==> src/rtl/cpu_types_pkg.sv <==
// rtl/cpu_types_pkg.sv - shared CPU types: register index and pipeline-control FSM states
package cpu_types_pkg;

    typedef logic [4:0] regbits_t;

    typedef enum logic [1:0] {
        RUN    = 2'd0,
        DRAIN  = 2'd1,
        HALTED = 2'd2
    } pctl_state_t;

endpackage

==> src/rtl/sat_counter.sv <==
// rtl/sat_counter.sv - saturating event counter with synchronous clear and hold
module sat_counter #(
    parameter int CW = 16
) (
    input  logic          CLK,
    input  logic          RST,
    input  logic          inc,
    input  logic          hold,
    output logic [CW-1:0] count
);

    always_ff @(posedge CLK) begin
        if (RST) begin
            count <= '0;
        end else if (inc && !hold && (count != {CW{1'b1}})) begin
            count <= count + 1'b1;
        end
    end

endmodule

==> src/rtl/pipeline_control.sv <==
// rtl/pipeline_control.sv - stall/flush controller for the 5-stage pipeline latches, PC and halt
module pipeline_control
    import cpu_types_pkg::*;
#(
    parameter int CW    = 16,
    parameter int DRAIN = 2
) (
    input  logic          CLK,
    input  logic          RST,
    input  logic          ihit,
    input  logic          dhit,
    input  logic          dREN_MEM,
    input  logic          dWEN_MEM,
    input  regbits_t      rs_ID,
    input  regbits_t      rt_ID,
    input  logic          memtoReg_EX,
    input  logic          RegWr_EX,
    input  regbits_t      wdest_EX,
    input  logic          branch_taken_EX,
    input  logic          jump_ID,
    input  logic          halt_EX,
    output logic          pc_en,
    output logic          ifid_enable,
    output logic          ifid_flush,
    output logic          idex_enable,
    output logic          idex_flush,
    output logic          exmem_enable,
    output logic          exmem_flush,
    output logic          memwb_enable,
    output logic          memwb_flush,
    output logic          halt,
    output logic [CW-1:0] cnt_loaduse,
    output logic [CW-1:0] cnt_memstall,
    output logic [CW-1:0] cnt_flush
);

    localparam int DW = (DRAIN < 2) ? 1 : $clog2(DRAIN + 1);

    pctl_state_t   state, next_state;
    logic [DW-1:0] drain_cnt;
    logic          frozen, load_use;
    logic          load_drain, dec_drain;
    logic          inc_loaduse, inc_memstall, inc_flush, cnt_hold;

    assign frozen   = (dREN_MEM | dWEN_MEM) & ~dhit;
    assign load_use = memtoReg_EX & RegWr_EX & (wdest_EX != 5'd0) &
                      ((wdest_EX == rs_ID) | (wdest_EX == rt_ID));
    assign cnt_hold = (state == cpu_types_pkg::HALTED);

    always_comb begin
        next_state   = state;
        pc_en        = 1'b1;
        ifid_enable  = 1'b1;
        ifid_flush   = 1'b0;
        idex_enable  = 1'b1;
        idex_flush   = 1'b0;
        exmem_enable = 1'b1;
        exmem_flush  = 1'b0;
        memwb_enable = 1'b1;
        memwb_flush  = 1'b0;
        halt         = 1'b0;
        load_drain   = 1'b0;
        dec_drain    = 1'b0;
        inc_loaduse  = 1'b0;
        inc_memstall = 1'b0;
        inc_flush    = 1'b0;

        if (RST) begin
            pc_en        = 1'b0;
            ifid_enable  = 1'b0;
            idex_enable  = 1'b0;
            exmem_enable = 1'b0;
            memwb_enable = 1'b0;
            ifid_flush   = 1'b1;
            idex_flush   = 1'b1;
            exmem_flush  = 1'b1;
            memwb_flush  = 1'b1;
        end else if (state == cpu_types_pkg::HALTED) begin
            pc_en        = 1'b0;
            ifid_enable  = 1'b0;
            idex_enable  = 1'b0;
            exmem_enable = 1'b0;
            memwb_enable = 1'b0;
            halt         = 1'b1;
        end else if (frozen) begin
            // MEM holds its access; WB takes a bubble so the writeback is not repeated
            pc_en        = 1'b0;
            ifid_enable  = 1'b0;
            idex_enable  = 1'b0;
            exmem_enable = 1'b0;
            memwb_flush  = 1'b1;
            inc_memstall = 1'b1;
        end else if (state == cpu_types_pkg::DRAIN) begin
            pc_en      = 1'b0;
            ifid_flush = 1'b1;
            idex_flush = 1'b1;
            dec_drain  = 1'b1;
            if (drain_cnt <= DW'(1))
                next_state = cpu_types_pkg::HALTED;
        end else if (branch_taken_EX) begin
            ifid_flush = 1'b1;
            idex_flush = 1'b1;
            inc_flush  = 1'b1;
        end else if (halt_EX) begin
            pc_en      = 1'b0;
            ifid_flush = 1'b1;
            idex_flush = 1'b1;
            load_drain = 1'b1;
            next_state = cpu_types_pkg::DRAIN;
        end else if (load_use) begin
            pc_en       = 1'b0;
            ifid_enable = 1'b0;
            idex_flush  = 1'b1;
            inc_loaduse = 1'b1;
        end else if (jump_ID) begin
            pc_en      = ihit;
            ifid_flush = 1'b1;
            inc_flush  = 1'b1;
        end else if (!ihit) begin
            pc_en      = 1'b0;
            ifid_flush = 1'b1;
        end
    end

    always_ff @(posedge CLK) begin
        if (RST) begin
            state     <= cpu_types_pkg::RUN;
            drain_cnt <= '0;
        end else begin
            state <= next_state;
            if (load_drain)
                drain_cnt <= DW'(DRAIN);
            else if (dec_drain)
                drain_cnt <= drain_cnt - 1'b1;
        end
    end

    sat_counter #(.CW(CW)) u_cnt_loaduse (
        .CLK(CLK), .RST(RST), .inc(inc_loaduse), .hold(cnt_hold), .count(cnt_loaduse)
    );

    sat_counter #(.CW(CW)) u_cnt_memstall (
        .CLK(CLK), .RST(RST), .inc(inc_memstall), .hold(cnt_hold), .count(cnt_memstall)
    );

    sat_counter #(.CW(CW)) u_cnt_flush (
        .CLK(CLK), .RST(RST), .inc(inc_flush), .hold(cnt_hold), .count(cnt_flush)
    );

endmodule

==> config.mk <==
export PLATFORM = asap7
export DESIGN_NAME = pipeline_control
export DESIGN_NICKNAME = d
export VERILOG_FILES = /design/src/rtl/cpu_types_pkg.sv /design/src/rtl/sat_counter.sv /design/src/rtl/pipeline_control.sv
export SDC_FILE = /design/constraint.sdc
export NUM_CORES = 1
export LEC_CHECK = 0
export BUFFER_PORTS_ARGS = -buffer_cell BUFx2_ASAP7_75t_R
export CAP_MARGIN = 40
export CORE_UTILIZATION = 44
export CORNER = WC
export DETAILED_ROUTE_END_ITERATION = 10
export PLACE_DENSITY_LB_ADDON = 0.25
export SYNTH_ARGS = -nofsm -noshare
export SYNTH_HDL_FRONTEND = slang
export SYNTH_HIERARCHICAL = 1
export SYNTH_MINIMUM_KEEP_SIZE = 0
export SYNTH_SLANG_ARGS = --single-unit
==> constraint.sdc <==
# times in ps, capacitances in fF
create_clock -name CLK -period 1764 [get_ports CLK]
set_input_delay 441 -clock CLK [delete_from_list [all_inputs] [get_ports CLK]]
set_output_delay 441 -clock CLK [all_outputs]
set_load 10 [all_outputs]
==> results.toml, run 1 <==
[route]
m2Wirelength_um = 317
route.vias.total = 3291
via_per_inst = 6.52
drc = 0
antenna_left = 0
drt_wl_total_um = 814
wl_m4_um = 64
wire_per_inst_um = 1.61
first_pass_iters = 4
dr_wl_m3_um = 387
drt_iter0_drc = 104

[setup_path]
cpPeakStageDelay_ps = 83
crit_path_end_kind = "output port"
path_cells = "BUFx2 -> AOI221x1 -> AND2x2 -> AO32x1 -> BUFx2"
cp_max_fo = 19
slowest_stage = "AOI221x1"
crit_required_ps = 1323
crit_path_frequent_cell = "BUFx2"
path_class = "primary input to output port"
crit_path_start_kind = "primary input"
cp.arrival_ps = 771

[clock_tree]
clock-root-buffer = "BUFx2"
cts_buffer_depth = 2
cts_hold_buffers = 0
numCtsBuffers = 5
clkTransAtPathRegs_ps = 71
cts-resized-gates = 0
cts.sinks = 52
clk_latency_ps = 87
htree_levels = 2
cts_setup_buffers = 0
tritoncts = "built"

[layout]
fin_cells = 505
nNetsFinal = 456
utilization_pct = 51.6
final_cell_mix = "89 x BUFx2, 61 x INVx1, 52 x DFFHQNx1"
diodes = 0
final_common_cell = "BUFx2"
regArea_sq_um = 15.2
drive_above_1_share_pct = 40.8
n_fill_cell = 575
area_growth_syn_to_layout_pct = 14.4
multi_input_area_sq_um = 24.9

[timing]
holdWs_ps = 83.3
rsz0062_at_grt = "no"
drv_slew = 0
maxSlewHeadroom_pct = 20.0
setup_viol_count_final = 0
tns_ps = 0
min_period_ps = 1212
fin_skew_ps = 9.49
tightest_slew_ps = 256
final.period_utilization_pct = 68.7
max_freq_mhz = 825
hold_viol_final = 0

[outcome]
status = "completed"

[synthesis]
syn_inst = 369
seq_area_frac_synth_pct = 33.3
ys_async_sr_fraction_pct = 0
synth_top_flop_cell = "DFFHQNx1"
avgSynthCellArea_sq_um = 0.123
ys_types = 40
ys_ff_latch = 52
yosys_warnings = 35
synth_nets = 395
mappedNetlistArea_sq_um = 45.5

[pwr]
total_power_w = 0.0000542
ir_drop_uv = 347
power_density_nw_per_um2 = 1040
leakagePower_nw = 705

[global_routing]
grtUsageTotal_pct = 6.62
first_global_vias = 3206
grt_max_degree = 21
grt_pass1_wl_um = 1340
globalRouteOverflowTotal = 0

[floorplan]
io_pins = 84
start_util_pct = 45.2
num_rows = 37
dieArea_sq_um = 148
coreArea_sq_um = 101
die_h_um = 12.2
die_x_um = 12.2

[placed_design]
dp_hpwl_um = 639
placedCellCount = 497
gp_congestion = 0.513
numPortBuffers = 83

[run]
max_cap_viol_count = 0

[min_path]
min_path_type = "register to register"
layer usage:
metal	global-route usage, %	part of all wire, %	vias to the layer above
M4	2.43	7.9	54
M2	14.7	39	1712
M5	2.43	5.5	0
M7	0	0	-
M6	0	0	0
M1	-	-	1364
M3	12.9	48	161
flip-flops by register name, indices dropped and copies added, names as in the netlist:
signal                count
u_cnt_flush/count        16
u_cnt_memstall/count     16
u_cnt_loaduse/count      16
drain_cnt                 2
state                     2
final timing paths:
check                           cells past startpoint                    end             startpoint  slack, ps
worst min-delay path                                1  u_cnt_flush/count[15]  u_cnt_flush/count[15]         83
worst max register to register                      8   u_cnt_flush/count[0]               state[1]       1119
worst min register to register                      1  u_cnt_flush/count[15]  u_cnt_flush/count[15]         83
worst max-delay path                                5                  pc_en                    RST        552
Yosys cell counts, types with 2 or more instances:
master / n / area share (%)
INVx1: 61 / 5.9
XOR2x2: 10 / 3.5
XNOR2x1: 2 / 0.77
AND2x2: 14 / 2.7
BUFx2: 16 / 2.6
DFFHQNx1: 52 / 33
AND3x2: 3 / 0.67
OR5x1: 6 / 1.5
NOR3x1: 2 / 0.70
OR4x2: 11 / 2.8
OR2x4: 5 / 1.3
XNOR2x2: 10 / 3.5
OR5x2: 3 / 0.86
OR4x1: 14 / 3.1
AOI21x1: 9 / 2.3
AO32x1: 3 / 0.77
NAND2x1: 12 / 2.3
BUFx5: 2 / 0.51
OA211x2: 15 / 3.8
OR3x1: 24 / 4.6
BUFx3: 6 / 1.2
AO21x1: 11 / 2.1
AND3x1: 16 / 3.1
OR2x2: 5 / 0.96
OA21x2: 3 / 0.67
OAI21x1: 28 / 7.2
NOR2x1: 9 / 1.7
BUFx6f: 5 / 1.6
area by class of cell:
class | count | share of cell area, %
Inverter | 63 | 5.40
Tap cell | 74 | 4.14
Multi-Input combinational cell | 225 | 47.8
Sequential cell | 52 | 29.1
Clock buffer | 8 | 1.90
Timing Repair Buffer | 83 | 11.6
critical path: cells and delay by family:
kind / cells / cell delay [ps]
buffers and inverters: 2 / 130
AND/OR/NAND/NOR: 1 / 61
AO/OA/AOI/OAI: 2 / 132
cells by family after synthesis:
family,count (synthesis),synth area share [%]
AOI/OAI and AO/OA,75,19.2
xor gates and xnor gates,22,7.81
buffers and inverters,92,12.0
DFF,52,33.3
and+or+nand+nor,128,27.7
metrics by stage:
step / setup WS, ps / area (sq um)
floorplan: 550 / 45.5
global placement: 562 / 51.1
detailed placement: 557 / 51.1
CTS: 556 / 52.1
global route: 542 / 52.1
finish: 552 / 52.1
where the power goes:
| group | switching (W) | total [W] | internal [W] |
|---|---|---|---|
| clock network | 0.00000878 | 0.0000168 | 0.00000798 |
| logic | 0.00000517 | 0.00000909 | 0.00000336 |
| registers | 0.000000367 | 0.0000283 | 0.0000278 |
| total | 0.0000143 | 0.0000542 | 0.0000391 |
Power figures use the tool's default switching activity.
==> inputs of run 2 (changes only) <==
==> constraint.sdc (replaced) <==
# times in ps, capacitances in fF
create_clock -name CLK -period 1032 [get_ports CLK]
set_input_delay 258 -clock CLK [delete_from_list [all_inputs] [get_ports CLK]]
set_output_delay 258 -clock CLK [all_outputs]
set_load 10 [all_outputs]
==> results.toml, run 2 (synthesized netlist as in run 1, its figures left out) <==
[floorplan]
die_x_um = 12.2
num_rows = 37
die_h_um = 12.2
start_util_pct = 45.2
coreArea_sq_um = 101
dieArea_sq_um = 148
io_pins = 84

[layout]
regArea_sq_um = 15.2
drive_above_1_share_pct = 40.8
final_cell_mix = "89 x BUFx2, 61 x INVx1, 52 x DFFHQNx1"
nNetsFinal = 456
n_fill_cell = 573
multi_input_area_sq_um = 24.9
fin_area_sq_um = 52.1
area_growth_syn_to_layout_pct = 14.3
reg_top3 = "u_cnt_flush/count x16, u_cnt_loaduse/count x16, u_cnt_memstall/count x16"
diodes = 0
final_common_cell = "BUFx2"

[route]
drc = 0
route.vias.total = 3315
drt_iter0_drc = 89
antenna_left = 0
wire_per_inst_um = 1.63
drt_wl_total_um = 821
first_pass_iters = 4
via_per_inst = 6.56

[timing]
min_period_ps = 841
tightest_slew_ps = 260
setup_slack_ps = 191
rsz0062_at_grt = "no"
final.period_utilization_pct = 81.5
max_freq_mhz = 1190
maxSlewHeadroom_pct = 18.7
hold_viol_final = 0
setup_viol_count_final = 0
drv_slew = 0
holdWs_ps = 82.5
fin_skew_ps = 10.7
tns_ps = 0

[setup_path]
cpPeakStageDelay_ps = 82
worstReg2RegEnd = "u_cnt_flush/count[0]"
critPathBufInv = 2
crit_required_ps = 774
crit_path_end_kind = "output port"
path_class = "primary input to output port"
crit_path_start_kind = "primary input"
cp.arrival_ps = 583
crit_family = "buffers and inverters"
path_cells = "BUFx2 -> AOI221x1 -> AND2x2 -> AO32x1 -> BUFx2"
cp_max_fo = 19
r2r_setup_slack_ps = 390
r2r_start = "state[1]"
r2r_cells = 8
slowest_stage = "AOI221x1"
crit_path_frequent_cell = "BUFx2"

[min_path]
min_path_type = "register to register"
worstHoldEndpoint = "u_cnt_flush/count[15]"
whs_path_depth = 1
min_from = "u_cnt_flush/count[15]"

[global_routing]
globalRouteOverflowTotal = 0
grt_pass1_wl_um = 1360
first_global_vias = 3185
grtUsageTotal_pct = 6.84
grt_max_degree = 21

[pwr]
power_density_nw_per_um2 = 1770
total_power_w = 0.0000920
ir_drop_uv = 651
leakagePower_nw = 705

[clock_tree]
clock-root-buffer = "BUFx2"
numCtsBuffers = 5
htree_levels = 2
tritoncts = "built"
cts.sinks = 52
cts-resized-gates = 0
cts_setup_buffers = 0
clk_latency_ps = 90
cts_buffer_depth = 2
cts_hold_buffers = 0
clkTransAtPathRegs_ps = 74

[outcome]
status = "completed"

[placed_design]
dp_hpwl_um = 651
pre_cts_ws_ps = 180
gp_congestion = 0.522
placed_area_sq_um = 51.1
numPortBuffers = 83

[run]
max_cap_viol_count = 0
-- run 2: cell count changes in the layout (fill, tap and decap cells not counted) --
cell,previous run,this run
BUFx4f,1,0
INVx5,0,1
-- run 2: metal layers --
metal	GRT usage, %	wire, um	vias up
M1	-	-	1363
M2	14.7	322	1743
M3	13.5	383	157
M4	2.94	71	52
M5	2.40	43	0
M6	0	0	0
M7	0	0	-
-- run 2: report_power, final --
group	switching (W)	internal [W]	leakage, nW	total (W)
clock network	0.0000157	0.0000129	17.3	0.0000286
registers	0.000000633	0.0000475	131	0.0000483
logic	0.00000881	0.00000574	557	0.0000151
total	0.0000251	0.0000661	705	0.0000920
-- run 2: stage by stage --
| step | utilization (%) | cells |
|---|---|---|
| finish | 51.6 | 505 |
| global route | 51.6 | 505 |
| CTS | 51.6 | 505 |
| detailed placement | 50.7 | 497 |
| global placement | 50.7 | 497 |
| floorplan | - | 369 |
-- run 2: final cells by class --
| class | count | share of cell area, % |
|---|---|---|
| well taps | 74 | 4.14 |
| repair buffers | 83 | 11.6 |
| flip-flops and latches | 52 | 29.1 |
| inverters | 63 | 5.40 |
| clock buffers | 7 | 1.68 |
| clock inverters | 1 | 0.196 |
| multi-input cells | 225 | 47.8 |
-- run 2: how the worst max path moves through the flow --
stage                  start              endpoint  slack, ps  depth (start not counted)
finish                   RST                 pc_en        191                          5
CTS                      RST                 pc_en        190                          5
detailed placement       RST  u_cnt_flush/count[0]        180                          8
global route             RST                 pc_en        175                          5
floorplan           dWEN_MEM                 pc_en        184                          5
global placement         RST  u_cnt_flush/count[0]        194                          8
==> inputs of run 3 (changes only) <==
==> constraint.sdc (replaced) <==
# times in ps, capacitances in fF
create_clock -name CLK -period 800 [get_ports CLK]
set_input_delay 200 -clock CLK [delete_from_list [all_inputs] [get_ports CLK]]
set_output_delay 200 -clock CLK [all_outputs]
set_load 10 [all_outputs]
==> results.toml, run 3 (synthesized netlist as in run 1, its figures left out) <==
[setup_path]
cp_max_fo = 3
path_class = "primary input to output port"
crit_path_start_kind = "primary input"
cp.arrival_ps = 502
path_cells = "BUFx2 -> XOR2x2 -> OR5x1 -> AO21x1 -> AO32x1 -> BUFx2"
crit_family = "compound AO/OA/AOI/OAI gates"
critPathBufInv = 2
slowest_stage = "OR5x1"
crit_required_ps = 600
cpPeakStageDelay_ps = 85
crit_path_frequent_cell = "BUFx2"
crit_path_end_kind = "output port"

[clock_tree]
cts_hold_buffers = 0
numCtsBuffers = 5
htree_levels = 2
cts.sinks = 52
clk_latency_ps = 89
cts_setup_buffers = 0
tritoncts = "built"
cts-resized-gates = 0
cts_buffer_depth = 2
clkTransAtPathRegs_ps = 72
clock-root-buffer = "BUFx2"

[pwr]
leakagePower_nw = 713
ir_drop_uv = 891
power_density_nw_per_um2 = 2270

[global_routing]
grtUsageTotal_pct = 6.92
first_global_vias = 3206
globalRouteOverflowTotal = 0
grt_max_degree = 17
grt_pass1_wl_um = 1380

[timing]
final.period_utilization_pct = 87.8
hold_viol_final = 0
maxSlewHeadroom_pct = 48.7
max_freq_mhz = 1420
fin_skew_ps = 9.11
min_period_ps = 702
drv_slew = 0
setup_slack_ps = 97.5
rsz0062_at_grt = "no"
setup_viol_count_final = 0
tightest_slew_ps = 164
holdWs_ps = 84.5
tns_ps = 0

[route]
first_pass_iters = 4
drc = 0
drt_wl_total_um = 824
antenna_left = 0
wire_per_inst_um = 1.62
via_per_inst = 6.42
drt_iter0_drc = 83
route.vias.total = 3268

[layout]
diodes = 0
final_cell_mix = "91 x BUFx2, 61 x INVx1, 52 x DFFHQNx1"
fin_area_sq_um = 52.5
area_growth_syn_to_layout_pct = 15.2
drive_above_1_share_pct = 41.4
final_common_cell = "BUFx2"
nNetsFinal = 460
reg_top3 = "u_cnt_flush/count x16, u_cnt_loaduse/count x16, u_cnt_memstall/count x16"

[floorplan]
io_pins = 84
die_x_um = 12.2
num_rows = 37
start_util_pct = 45.2
die_h_um = 12.2
coreArea_sq_um = 101
dieArea_sq_um = 148

[placed_design]
numPortBuffers = 83
dp_hpwl_um = 658
pre_cts_ws_ps = 66.2
placed_area_sq_um = 51.5
gp_congestion = 0.509

[run]
max_cap_viol_count = 0

[outcome]
status = "completed"

[min_path]
min_path_type = "register to register"
-- run 3: worst register-to-register path: stages, from the launching register on --
cell and delay (ps):
DFFHQNx1 132, INVx4 30, AOI221x1 63, AND2x2 64, AO32x1 51, NAND2x1 43
AO21x1 98, BUFx6f 62, OAI21x1 16, OA211x2 56
-- run 3: through the flow --
stage	power [W]	cells	utilization [%]
3_3_place_gp	0.0000844	501	51.0
3_5_place_dp	0.0000846	501	51.0
4_1_cts	0.000120	509	52.0
6_report	0.000119	509	52.0
5_1_grt	0.000123	509	52.0
2_1_floorplan	0.0000806	369	-
-- run 3: layout make-up --
type | instances | area, sq um
timing repair buffer | 87 | 6.43
clock buffer | 8 | 0.991
fill | 567 | 48.4
sequential | 52 | 15.2
multi-input combinational | 225 | 24.9
tap | 74 | 2.16
inverter | 63 | 2.81
-- run 3: final timing paths --
check | slack, ps | depth (start not counted) | endpoint | from
max reg2reg | 187 | 9 | u_cnt_flush/count[3] | state[1]
min | 84 | 1 | u_cnt_flush/count[15] | u_cnt_flush/count[15]
max | 98 | 6 | pc_en | wdest_EX[4]
min reg2reg | 84 | 1 | u_cnt_flush/count[15] | u_cnt_flush/count[15]
-- run 3: where the power goes --
group / leakage (nW) / total [W] / switching (W) / internal [W]
registers: 131 / 0.0000622 / 0.000000791 / 0.0000613
clock network: 17.4 / 0.0000372 / 0.0000196 / 0.0000176
logic: 565 / 0.0000197 / 0.0000115 / 0.00000770
total: 713 / 0.000119 / 0.0000319 / 0.0000866
-- run 3: metal layers --
layer / routed length, um / vias to the layer above / track usage (%)
M1: - / 1371 / -
M2: 324 / 1696 / 14.8
M3: 389 / 147 / 13.7
M4: 61 / 54 / 2.70
M5: 49 / 0 / 2.71
M6: 0 / 0 / 0
M7: 0 / - / 0
